`src/rtl/vending_pkg.sv`:
```
// rtl/vending_pkg.sv - shared states, coin encoding and price defaults for the vending controller
package vending_pkg;

  typedef enum logic [1:0] {
    ST_IDLE    = 2'd0,
    ST_COLLECT = 2'd1,
    ST_VEND    = 2'd2,
    ST_REFUND  = 2'd3
  } state_e;

  localparam logic [1:0] COIN_NONE = 2'b00;
  localparam logic [1:0] COIN_5    = 2'b01;
  localparam logic [1:0] COIN_10   = 2'b10;
  localparam logic [1:0] COIN_25   = 2'b11;

  function automatic logic [4:0] coin_value(input logic [1:0] coin);
    case (coin)
      COIN_5:  coin_value = 5'd5;
      COIN_10: coin_value = 5'd10;
      COIN_25: coin_value = 5'd25;
      default: coin_value = 5'd0;
    endcase
  endfunction

  function automatic int default_price(input int i);
    return 10 + 5 * i;
  endfunction

endpackage

```
`src/rtl/vending_inventory.sv`:
```
// rtl/vending_inventory.sv - per-product price and stock table with program and decrement ports
module vending_inventory
  import vending_pkg::*;
#(
  parameter int IDX_W      = 4,
  parameter int MONEY_W    = 8,
  parameter int STOCK_W    = 4,
  parameter int INIT_STOCK = 5
) (
  input  logic               clk,
  input  logic               reset,
  input  logic               prog_en,
  input  logic [IDX_W-1:0]   prog_idx,
  input  logic [MONEY_W-1:0] prog_price,
  input  logic [STOCK_W-1:0] prog_stock,
  input  logic               dec_en,
  input  logic [IDX_W-1:0]   dec_idx,
  input  logic [IDX_W-1:0]   rd_idx,
  output logic [MONEY_W-1:0] rd_price,
  output logic [STOCK_W-1:0] rd_stock
);

  localparam int NPROD = 2 ** IDX_W;

  logic [MONEY_W-1:0] price_q [NPROD];
  logic [MONEY_W-1:0] price_d [NPROD];
  logic [STOCK_W-1:0] stock_q [NPROD];
  logic [STOCK_W-1:0] stock_d [NPROD];

  // Reads see the stored values, so a same-cycle program lands after the lookup.
  assign rd_price = price_q[rd_idx];
  assign rd_stock = stock_q[rd_idx];

  always_comb begin
    price_d = price_q;
    stock_d = stock_q;
    if (prog_en) begin
      price_d[prog_idx] = prog_price;
      stock_d[prog_idx] = prog_stock;
    end
    if (dec_en && stock_q[dec_idx] != '0) begin
      stock_d[dec_idx] = stock_q[dec_idx] - STOCK_W'(1);
    end
  end

  always_ff @(posedge clk or negedge reset) begin
    if (!reset) begin
      for (int i = 0; i < NPROD; i++) begin
        price_q[i] <= MONEY_W'(default_price(i));
        stock_q[i] <= STOCK_W'(INIT_STOCK);
      end
    end else begin
      price_q <= price_d;
      stock_q <= stock_d;
    end
  end

endmodule

```
`src/rtl/vending_controller.sv`:
```
// rtl/vending_controller.sv - purchase FSM, coin accumulator and idle-coin refund timer
module vending_controller
  import vending_pkg::*;
#(
  parameter int CAT_W       = 2,
  parameter int SEL_W       = 2,
  parameter int MONEY_W     = 8,
  parameter int STOCK_W     = 4,
  parameter int INIT_STOCK  = 5,
  parameter int TIMEOUT_CYC = 64
) (
  input  logic                   clk,
  input  logic                   reset,
  input  logic [CAT_W-1:0]       food_categ,
  input  logic [SEL_W-1:0]       select,
  input  logic                   req,
  input  logic [1:0]             coin,
  input  logic                   cancel,
  input  logic                   prog_en,
  input  logic [CAT_W+SEL_W-1:0] prog_idx,
  input  logic [MONEY_W-1:0]     prog_price,
  input  logic [STOCK_W-1:0]     prog_stock,
  output logic [MONEY_W-1:0]     cost_of_product,
  output logic [MONEY_W-1:0]     money_entered,
  output logic [MONEY_W-1:0]     change,
  output logic                   change_valid,
  output logic [CAT_W+SEL_W-1:0] product_out,
  output logic                   product_valid,
  output logic                   sold_out,
  output logic                   coin_reject,
  output logic                   busy
);

  localparam int IDX_W = CAT_W + SEL_W;
  localparam int TMR_W = $clog2(TIMEOUT_CYC + 1);

  state_e             state_q, state_d;
  logic [IDX_W-1:0]   idx_q, idx_d, product_out_q, product_out_d;
  logic [MONEY_W-1:0] money_q, money_d, cost_q, cost_d, change_q, change_d;
  logic [TMR_W-1:0]   timer_q, timer_d;
  logic change_valid_q, change_valid_d, product_valid_q, product_valid_d;
  logic sold_out_q, sold_out_d, coin_reject_q, coin_reject_d, busy_q, busy_d;

  logic [MONEY_W-1:0] inv_price;
  logic [STOCK_W-1:0] inv_stock;
  logic [MONEY_W:0]   coin_sum;
  logic               coin_ok;

  vending_inventory #(
    .IDX_W(IDX_W), .MONEY_W(MONEY_W), .STOCK_W(STOCK_W), .INIT_STOCK(INIT_STOCK)
  ) u_inv (
    .clk       (clk),
    .reset     (reset),
    .prog_en   (prog_en && state_q == ST_IDLE),
    .prog_idx  (prog_idx),
    .prog_price(prog_price),
    .prog_stock(prog_stock),
    .dec_en    (state_q == ST_VEND),
    .dec_idx   (idx_q),
    .rd_idx    ({food_categ, select}),
    .rd_price  (inv_price),
    .rd_stock  (inv_stock)
  );

  // The extra carry bit flags a coin that would wrap the running total.
  assign coin_sum = {1'b0, money_q} + (MONEY_W + 1)'(coin_value(coin));
  assign coin_ok  = (coin != COIN_NONE) && !coin_sum[MONEY_W];

  always_comb begin
    state_d         = state_q;
    idx_d           = idx_q;
    money_d         = money_q;
    cost_d          = cost_q;
    timer_d         = timer_q;
    change_d        = '0;
    change_valid_d  = 1'b0;
    product_out_d   = '0;
    product_valid_d = 1'b0;
    sold_out_d      = 1'b0;
    coin_reject_d   = 1'b0;
    case (state_q)
      ST_IDLE: begin
        if (req) begin
          if (inv_stock == '0) begin
            sold_out_d = 1'b1;
          end else begin
            state_d = ST_COLLECT;
            idx_d   = {food_categ, select};
            cost_d  = inv_price;
            money_d = '0;
            timer_d = '0;
          end
        end
      end
      ST_COLLECT: begin
        coin_reject_d = (coin != COIN_NONE) && coin_sum[MONEY_W];
        if (coin_ok) begin
          money_d = coin_sum[MONEY_W-1:0];
          timer_d = '0;
        end else begin
          timer_d = timer_q + TMR_W'(1);
        end
        if (cancel) begin
          state_d        = ST_REFUND;
          change_d       = money_d;
          change_valid_d = 1'b1;
        end else if (money_d >= cost_q) begin
          state_d         = ST_VEND;
          change_d        = money_d - cost_q;
          change_valid_d  = 1'b1;
          product_out_d   = idx_q;
          product_valid_d = 1'b1;
        end else if (!coin_ok && timer_q == TMR_W'(TIMEOUT_CYC - 1)) begin
          state_d        = ST_REFUND;
          change_d       = money_d;
          change_valid_d = 1'b1;
        end
      end
      default: begin
        state_d = ST_IDLE;
        money_d = '0;
        cost_d  = '0;
      end
    endcase
    busy_d = (state_d != ST_IDLE);
  end

  always_ff @(posedge clk or negedge reset) begin
    if (!reset) begin
      state_q         <= ST_IDLE;
      idx_q           <= '0;
      money_q         <= '0;
      cost_q          <= '0;
      timer_q         <= '0;
      change_q        <= '0;
      change_valid_q  <= 1'b0;
      product_out_q   <= '0;
      product_valid_q <= 1'b0;
      sold_out_q      <= 1'b0;
      coin_reject_q   <= 1'b0;
      busy_q          <= 1'b0;
    end else begin
      state_q         <= state_d;
      idx_q           <= idx_d;
      money_q         <= money_d;
      cost_q          <= cost_d;
      timer_q         <= timer_d;
      change_q        <= change_d;
      change_valid_q  <= change_valid_d;
      product_out_q   <= product_out_d;
      product_valid_q <= product_valid_d;
      sold_out_q      <= sold_out_d;
      coin_reject_q   <= coin_reject_d;
      busy_q          <= busy_d;
    end
  end

  assign cost_of_product = cost_q;
  assign money_entered   = money_q;
  assign change          = change_q;
  assign change_valid    = change_valid_q;
  assign product_out     = product_out_q;
  assign product_valid   = product_valid_q;
  assign sold_out        = sold_out_q;
  assign coin_reject     = coin_reject_q;
  assign busy            = busy_q;

endmodule

```
`config.mk`:
```
export PLATFORM = asap7
export DESIGN_NAME = vending_controller
export DESIGN_NICKNAME = d
export VERILOG_FILES = /design/src/rtl/vending_pkg.sv /design/src/rtl/vending_inventory.sv /design/src/rtl/vending_controller.sv
export SDC_FILE = /design/constraint.sdc
export NUM_CORES = 1
export LEC_CHECK = 0
export ABC_CLOCK_PERIOD_IN_PS = 1150
export BUFFER_PORTS_ARGS = -buffer_cell BUFx2_ASAP7_75t_R
export CORE_ASPECT_RATIO = 1.25
export CORE_MARGIN = 1.5
export CORE_UTILIZATION = 62
export CORNER = WC
export DETAILED_ROUTE_END_ITERATION = 7
export GPL_TIMING_DRIVEN = 0
export PLACE_DENSITY_LB_ADDON = 0.1
export SLEW_MARGIN = 20
export SYNTH_ARGS = -nofsm -noshare
export SYNTH_HDL_FRONTEND = slang
export SYNTH_SLANG_ARGS = --single-unit
```
`constraint.sdc`:
```
# times in ps, capacitances in fF
create_clock -name clk -period 1150 [get_ports clk]
set_clock_uncertainty 15 [all_clocks]
set_input_delay 0 -clock clk [delete_from_list [all_inputs] [get_ports clk]]
set_output_delay 0 -clock clk [all_outputs]
set_load 10 [all_outputs]
```
=== Yosys cells after proc, flatten, opt, wreduce, memory -nomap -nowiden ===
Cells that the tools add are included.

* Register bits: 238
* Input bits: 27

* Reduce and logical (&&, ||, !) cells: 19
* Equal/unequal tests: 8
* Bitwise operators: 5
* Muxes and demuxes: 57
* Add/sub/neg operators: 4
* Magnitude comparators: 6

{| class="wikitable"
|+ Operators by type and width
! operator !! count
|-
| bitwise mux 128 bit || 1
|-
| bitwise mux 64 bit || 2
|-
| two-way mux 64 bit || 2
|-
| two-way mux 8 bit || 13
|-
| two-way mux 4 bit || 9
|-
| binary-select mux 4 bit (select 4 bit) || 2
|-
| binary-select mux 8 bit (select 4 bit) || 1
|-
| demux 4 bit (select 4 bit) || 2
|-
| demux 8 bit (select 4 bit) || 1
|-
| case mux 8 bit (2 select lines) || 2
|-
| two-way mux 7 bit || 3
|-
| greater-or-equal comparator 5 bit (second input constant) || 3
|-
| NOT 4 -> 5 bit || 3
|-
| case mux 5 bit (3 select lines) || 1
|-
| case mux 7 bit (2 select lines) || 1
|-
| two-way mux 1 bit || 11
|-
| less-than comparator 5 x 1 -> 1 bit (second input constant) || 2
|-
| two-way mux 2 bit || 5
|-
| adder 8 x 5 -> 9 bit || 1
|-
| AND reduction 3 bit || 3
|-
| greater-or-equal comparator 8 bit || 1
|-
| subtractor 8 bit || 1
|-
| adder 7 x 1 -> 7 bit (second input constant) || 1
|-
| == test 7 x 6 -> 1 bit (second input constant) || 1
|-
| other kinds (13) || 27
|}

=== Logic depth before layout (Yosys ltp) ===
Gate-level depths: netlist of the first run.

* Depth after elaboration: 12
* Mapped depth: 17
* Depth with buffers taken out: 16

=== Cells and area by module ===
From an unflattened synthesis of the first run, not the netlist that was laid out.

* Cell total of the unflattened synthesis: 1688
* Area total of the unflattened synthesis: 224.955 um^2

{| class="wikitable"
|+ By module, submodules not included
! module !! area an instance (um^2) !! cells each !! instances !! seq. area each (um^2)
|-
| vending_inventory || 175.281 || 1326 || 1 || 72.783
|-
| vending_controller || 49.674 || 362 || 1 || 17.059
|}

=== Worst setup path after synthesis of the first run ===
OpenSTA, ideal clock, no wires.

* Path kind: reg-to-reg
* Start point: register money_q[2] (netlist: money_entered[2])
* End point: register change_q[7] (netlist: change[7])
* Data arrival time: 872.1 ps
* Clock period less this slack: 921.6 ps
* Path slack: 228.4 ps
* Library setup time: 34.5 ps
* Buffers on the path: 0
* Stages on the path, launching flop included: 17
* Path through: DFFASRHQNx1 > INVx3 > AO22x2 > AOI221x1 > INVx1 > FAx1 > AND2x2 > AO21x1 > OA22x2 > OAI21x1 > AND2x2 > OR3x1 > AO221x1 > OA211x2 > OR3x1 > AOI211x1 > AO211x2

* Cells in the longest elaborated chain, start to end: 9
* Elaborated cells between the ends (all ways): 13
* Classes of those cells: add/sub (2); order compare (1); mux (6); reduce/logical (4)

{| class="wikitable"
|+ RTL lines
! what !! line !! RTL
|-
| from (decl) || vending_controller.sv:39 || <nowiki>logic [MONEY_W-1:0] money_q, money_d, cost_q, cost_d, change_q, change_d;</nowiki>
|-
| from (signal assigned) || vending_controller.sv:145 || <nowiki>money_q <= money_d;</nowiki>
|-
| adder 8 x 5 -> 9 bit || vending_controller.sv:66 || <nowiki>assign coin_sum = {1'b0, money_q} + (MONEY_W + 1)'(coin_value(coin));</nowiki>
|-
| zero test 1 bit || vending_controller.sv:67 || <nowiki>assign coin_ok = (coin != COIN_NONE) && !coin_sum[MONEY_W];</nowiki>
|-
| logical AND 1 bit || vending_controller.sv:67 ||
|-
| two-way mux 8 bit or zero test 1 bit (tied branches) || vending_controller.sv:97, vending_controller.sv:113 ||
|-
| two-way mux 8 bit or logical AND 1 bit (tied branches) || vending_controller.sv:81, vending_controller.sv:113 ||
|-
| subtractor 8 bit (tied with other cells) || vending_controller.sv:109 || <nowiki>change_d = money_d - cost_q;</nowiki>
|-
| two-way mux 8 bit || vending_controller.sv:107 || <nowiki>end else if (money_d >= cost_q) begin</nowiki>
|-
| two-way mux 8 bit * || vending_controller.sv:103 || <nowiki>if (cancel) begin</nowiki>
|-
| two-way mux 8 bit * || vending_controller.sv:81 || <nowiki>case (state_q)</nowiki>
|-
| named net change_d[7] || vending_controller.sv:39 ||
|-
| to (signal assigned) || vending_controller.sv:148 || <nowiki>change_q <= change_d;</nowiki>
|-
| to (decl) || vending_controller.sv:39 ||
|}

The timed path passes the listed nets; every way through them passes the cells marked *. The select of a mux whose other input is x is not followed.
A chain may end at the register's enable or synchronous reset.

=== Final worst setup path of the first run ===
* Start point: register money_q[2] (netlist: money_entered[2])
* End point: register product_out_q[2] (netlist: product_out[2])

* Cells in the longest elaborated chain, start to end: 9

{| class="wikitable"
|+ RTL lines
! what !! line !! RTL
|-
| adder 8 x 5 -> 9 bit || vending_controller.sv:66 ||
|-
| zero test 1 bit || vending_controller.sv:67 ||
|-
| logical AND 1 bit || vending_controller.sv:67 ||
|-
| two-way mux 8 bit * || vending_controller.sv:97 || <nowiki>if (coin_ok) begin</nowiki>
|-
| two-way mux 8 bit * || vending_controller.sv:81 ||
|-
| greater-or-equal comparator 8 bit * || vending_controller.sv:107 ||
|-
| two-way mux 4 bit * || vending_controller.sv:107 ||
|-
| two-way mux 4 bit * || vending_controller.sv:103 ||
|-
| two-way mux 4 bit * || vending_controller.sv:81 ||
|-
| named net product_out_d[2] || vending_controller.sv:38 || <nowiki>logic [IDX_W-1:0] idx_q, idx_d, product_out_q, product_out_d;</nowiki>
|-
| to (signal assigned) || vending_controller.sv:150 || <nowiki>product_out_q <= product_out_d;</nowiki>
|-
| to (decl) || vending_controller.sv:38 ||
|}

Marked as above.

==> results of run 1 <==
[layer usage]
layer	share of wire, %	routed length, µm
M3	51	2680
M5	5.4	282
M4	14	732
M2	29	1510
M6	0.058	3
M7	0.096	5
[logic make-up after synthesis]
kind of cell / after synthesis / share of synthesized area (%)
and+or+nand+nor: 439 / 19.6
adders and majority gates: 7 / 0.564
other: 1 / 0.0217
xor gates and xnor gates: 16 / 1.28
AOI/OAI and AO/OA: 528 / 26.9
buffers and inverters: 244 / 7.14
DFF: 237 / 44.5
[final cells by class]
class,count,share of cell area (%)
multi-input combinational,990,40.8
sequential,237,37.6
timing repair buffer,188,6.55
tie,237,4.34
buffer,115,3.61
clock buffer,44,2.86
inverter,129,2.42
tap,148,1.81
[critical path: cells and delay by family, from the launching register on]
family,cells,cell delay (ps)
AOI/OAI and AO/OA,7,302
buffers and inverters,5,173
and+or+nand+nor,3,149
DFF,1,133
adders and majority gates,1,117
xor gates and xnor gates,1,60
[worst paths after layout]
check | cells after the start | endpoint | startpoint | slack (ps)
min in group asynchronous | 8 | u_inv.stock_q[26] | reset | 16
worst min register to register | 1 | timer_q[6] | timer_q[6] | 72
worst max register to register | 17 | product_out[2] | money_entered[2] | 156
max in group asynchronous | 11 | u_inv.price_q[4] | reset | 808
worst min-delay path | 6 | money_entered[4] | coin[0] | 12
worst max-delay path | 17 | product_out[2] | money_entered[2] | 156
[report_power, final]
group | switching (mW) | internal, mW | total (mW)
clock | 0.0644 | 0.0873 | 0.152
combinational | 0.279 | 0.256 | 0.537
sequential | 0.0685 | 0.317 | 0.386
[sequential cells by signal, indices dropped and copies added, names as in the netlist]
| name | cells |
|---|---|
| u_inv.stock_q | 64 |
| coin_reject | 1 |
| u_inv.price_q | 128 |
| product_out | 4 |
| change | 8 |
| money_entered | 8 |
| sold_out | 1 |
| product_valid | 1 |
| timer_q | 7 |
| cost_of_product | 8 |
| change_valid | 1 |
| state_q | 1 |
| busy | 1 |
| idx_q | 4 |
[per-stage QoR]
step	instances	cell area, µm²	hold WS, ps
2_1_floorplan	1708	212	-57.8
3_3_place_gp	1912	220	18.7
3_5_place_dp	1917	223	-18.9
4_1_cts	2087	239	0.727
5_1_grt	2088	239	5.23
6_report	2088	239	11.9
[cell usage in the layout (no fill, tap or decap), types with 11 or more instances in the layout]
cell           n
OAI21x1       14
AND4x1        11
BUFx2        299
AO22x1        17
OR2x2         22
AO21x1       314
INVx1        125
AOI211x1      12
AND2x2        83
NOR2x1       175
OA211x2       44
OR3x1         33
XNOR2x2       14
AO32x1        51
TIEHIx1      237
NAND2x1       48
AND3x1        36
DFFASRHQNx1  237
AOI21x1       12
BUFx8         34
AND5x1        20
OA21x2        41
==> results.md, run 1 <==
- Post-synthesis sequential area ratio: 44.5%
- HP Class: in2reg
- Die area: 443 µm²
- CTS tree: built
- Final setup slack of the worst path: 156 ps
- Final Max Tran Viols: 0
- GRT Total Usage: 13.9%
- Post-CTS sizing: 0
- Die Ht: 23.2 µm
- DIE WIDTH: 19.1 µm
- M2 Use GR: 29.9%
- Ant diodes: 0
- Most instantiated cells after synthesis: AO21x1, DFFASRHQNx1, NOR2x1
- Vias: 16300
- Final Util: 74.3%
- Synth top area share: 44.5%
- Worst path arrival time: 1093 ps
- Most numerous cell in the Yosys netlist: AO21x1
- Max frequency: 1010 MHz
- Pre-CTS WS: 185 ps
- Sequential cell area: 89.8 µm²
- Global-route wire length before repair: 7.90 mm
- CP max FO: 7
- Fill cell count: 1687
- Critical path cell sequence: INVx3, AO22x2, AOI221x1, INVx1, FAx1, AND2x2, AO21x1, OA22x2, OAI21x1, XNOR2x2, OA21x2, AOI211x1, OR4x1, BUFx2, INVx4, BUFx2, AND2x2
- Drt wl/cell: 2.50 µm
- Setup Total Neg Slack: 0 ps
- Pwr Total: 1.07 mW
- GR Util M3: 30.1%
- Synth warn: 1
- Vias in the first global route: 14700
- Port bufs: 56
- Top cells by area, synth: DFFASRHQNx1, AO21x1, NOR2x1
- Routability Congestion: 0.678
- Area of the multi-input gates: 97.4 µm²
- Pin count of the biggest net entering global routing: 55
- RSZ-0062 raised after global routing: no
- Vias per inst: 7.80
- GRT Max-Usage Layer: M3
- FP Rows: 74
- Primary FF master, synth: DFFASRHQNx1
- Root Driver: BUFx4
- Ys async rst share: 100%
- WL final: 5.21 mm
- H-tree levels: 1
- Worst path required time: 1248 ps
- Share of cells above drive strength 1: 29.5%
- Power Density: 4500 nW/µm²
- Tightest Pin Transition: 144 ps
- Final period utilization: 86.5%
- Mapped Cells: 1472
- Worst Setup Start Kind: flip-flop
- Clock transition at path regs: 26 ps
- Final setup viols: 0
- Synth area leader: DFFASRHQNx1
- Crit path largest cell delay: 133 ps
- Kind of end point of the critical path: flip-flop
- M4 Usage GRT: 2.58%
- TritonRoute pass-1 iters: 4
- Final hold violation count: 0
- Post-route DRC: 0
- Run status: completed
- Relative slew slack: 55.0%
- Syn-to-layout area delta: 18.4%
- Pleak: 2260 nW
- Critical path class: reg2reg
- Clock tree buffer depth: 3
- Net total in the final layout: 1956
- Global route total overflow: 0
- Final HPWL DP: 3.71 mm
- Core ar.: 322 µm²
- Number of CTS-inserted buffers: 28
- Antenna-violating nets left: 0
- Setup bufs post-CTS: 0
- I/O pin count: 60
- Worst skew pair latency: 152 ps
- Post-synthesis cell type count: 48
- CTS Sinks: 237
- Cell Area, Synth: 202 µm²
- Crit-path slowest cell: DFFASRHQNx1
- Initial Utilization: 62.7%
- 1st-iter DRT viols: 583
- Peak supply drop: 2.36 mV
- Hold_buf cts: 126
- Max cap viols: 0
- Syn_area_per_cell: 0.137 µm²
- Fin crit period: 994 ps
- #FFs+latches synth: 237
Power figures use the tool's default switching activity.
==> run 2, diff against run 1 <==
- CORE_ASPECT_RATIO: 1.25 -> not set
==> run 2 against run 1 <==
Compared with the run above: worst hold slack worse by 5.5 ps; sequential share of layout area about the same; clock power grew 8%; combinational power about the same; fmax is 7.1% lower; power increased by 1.4%; non-clock buffer count unchanged; largest cell class unchanged.
==> results.md, run 2 (synthesized netlist as in run 1, its figures left out) <==
- RR Endpoint: change[7]
- P_sw: 418 µW
- Final instance area: 239 µm²
- Pleak: 2260 nW
- Routability Congestion: 0.652
- CTS Sinks: 237
- Run status: completed
- Vias: 16400
- Tightest Pin Transition: 158 ps
- Final Util: 74.6%
- R2R Path Start: money_entered[2]
- Global route total overflow: 0
- Placed cell area: 222 µm²
- Vias per inst: 7.92
- Setup bufs post-CTS: 0
- Crit-path slowest cell: DFFASRHQNx1
- Global-route wire length before repair: 7.98 mm
- Buffers plus inverters on the worst setup path: 6
- Root Driver: BUFx4
- Max frequency: 934 MHz
- Reg2reg path depth: 19
- Clock tree buffer depth: 3
- Setup slack, reg-to-reg: 80 ps
- Syn-to-layout area delta: 18.5%
- FP Rows: 66
- Worst skew pair latency: 153 ps
- I/O pin count: 60
- Worst path required time: 1251 ps
- Sequential share of power: 35.5%
- Fill cell count: 1606
- GRT Total Usage: 14.3%
- Die area: 443 µm²
- Clock transition at path regs: 25 ps
- Ant diodes: 0
- Clk network pwr share: 15.1%
- Final setup viols: 0
- Critical path cell sequence: INVx3, AO22x2, AOI221x1, INVx1, FAx1, AND2x2, AO21x1, OA22x2, BUFx2, OAI21x1, AND2x2, MAJx2, AOI211x1, OR4x1, BUFx2, INVx4, BUFx2, AND4x1, AO211x2
- Pin count of the biggest net entering global routing: 57
- Logic gate share of total power: 49.5%
- Power Density: 4560 nW/µm²
- Switching fraction of total power: 38.3%
- Post-route DRC: 0
- Initial Utilization: 62.9%
- Die Ht: 21.0 µm
- CP max FO: 7
- Max cap viols: 0
- Final period utilization: 93.1%
- Kind of end point of the critical path: flip-flop
- Fin crit period: 1070 ps
- Final hold violation count: 0
- DIE WIDTH: 21.0 µm
- TritonRoute pass-1 iters: 5
- Critical path class: reg2reg
- Number of flip-flops under the largest register name: 128
- Final HPWL DP: 3.72 mm
- Crit path largest cell delay: 133 ps
- Final setup slack of the worst path: 79.7 ps
- WL final: 5.33 mm
- H-tree levels: 1
- Net total in the final layout: 1958
- Routed M4 length: 944 µm
- CTS tree: built
- RSZ-0062 raised after global routing: no
- Commonest non-fill, non-tap cell in the layout: AO21x1
- Port bufs: 56
- CP most frequent cell: BUFx2
- Relative slew slack: 50.5%
- Final Max Tran Viols: 0
- Drt wl/cell: 2.57 µm
- 1st-iter DRT viols: 472
- Worst path arrival time: 1171 ps
- Peak supply drop: 1.89 mV
- Largest regs: u_inv.price_q (128), u_inv.stock_q (64)
- Biggest register: u_inv.price_q
- Setup Total Neg Slack: 0 ps
- Vias in the first global route: 14500
- HP Class: in2async
- Internal: 670 µW
- Post-route M2 wirelength: 1.61 mm
- Critical path's top delay family: compound AO/OA/AOI/OAI gates
- M3 wire length: 2.63 mm
- Pre-CTS WS: 175 ps
- Worst Setup Start Kind: flip-flop
- Pwr Total: 1.09 mW
- Core ar.: 320 µm²
- Share of cells above drive strength 1: 29.7%
- Antenna-violating nets left: 0
- Number of CTS-inserted buffers: 30
- Commonest cells after routing, fill and taps aside: AO21x1, BUFx2, DFFASRHQNx1, TIEHIx1, NOR2x1
==> run 2: layout make-up <==
class / instances / area (µm²) / share of cell area [%]
tie cells: 237 / 10.4 / 4.34
plain buffers: 115 / 8.62 / 3.61
repair buffers: 188 / 15.5 / 6.50
clock buffers: 47 / 7.45 / 3.12
multi-input cells: 990 / 97.4 / 40.8
inverters: 129 / 5.79 / 2.42
clock inverters: 1 / 0.0875 / 0.0366
well taps: 132 / 3.85 / 1.61
flip-flops and latches: 237 / 89.8 / 37.6
==> run 2: worst max-delay path by stage <==
| stage | from | end | slack, ps | cells after the start |
|---|---|---|---|---|
| 3_3_place_gp | reset | u_inv.price_q[85] | 57 | 1 |
| 3_5_place_dp | money_entered[2] | change[7] | 175 | 16 |
| 6_report | money_entered[2] | change[7] | 80 | 19 |
| 4_1_cts | money_entered[2] | change[7] | 93 | 19 |
| 5_1_grt | money_entered[2] | change[7] | 53 | 19 |
| 2_1_floorplan | money_entered[2] | change[7] | 228 | 16 |
==> run 2: routing by layer <==
metal / GRT usage [%] / part of all wire (%) / up-vias
M7: 0 / 0.019 / -
M6: 0 / 0.11 / 6
M5: 2.40 / 2.8 / 10
M4: 4.57 / 18 / 185
M3: 30.1 / 49 / 1719
M2: 32.7 / 30 / 8764
M1: - / - / 5765
==> run 2: what timing repair did <==
item / in CTS / in global routing
endpoints found under the hold margin: 469 / 2
setup endpoints to repair: 0 / 0
hold buffers: 123 / 3
==> run 2: stage by stage <==
stage	hold WS [ps]	cells
after floorplan	-57.8	1708
after global routing	6.77	2076
after CTS	0.430	2071
after detailed placement	1.26	1900
after global placement	18.4	1896
final	6.36	2076
==> run 2: tightest hold or removal path: stages <==
cell and delay [ps]:
BUFx2 19, BUFx2 23, BUFx2 24, BUFx2 24
BUFx8 29, BUFx2 26, BUFx6f 27, BUFx24 37
==> run 2: power by group through the flow <==
stage	Combinational, mW	Sequential (mW)	Clock (mW)
after floorplan	0.434	0.377	0
after global placement	0.506	0.389	0
after detailed placement	0.513	0.388	0
after CTS	0.527	0.385	0.163
after global routing	0.554	0.391	0.170
final	0.539	0.387	0.164
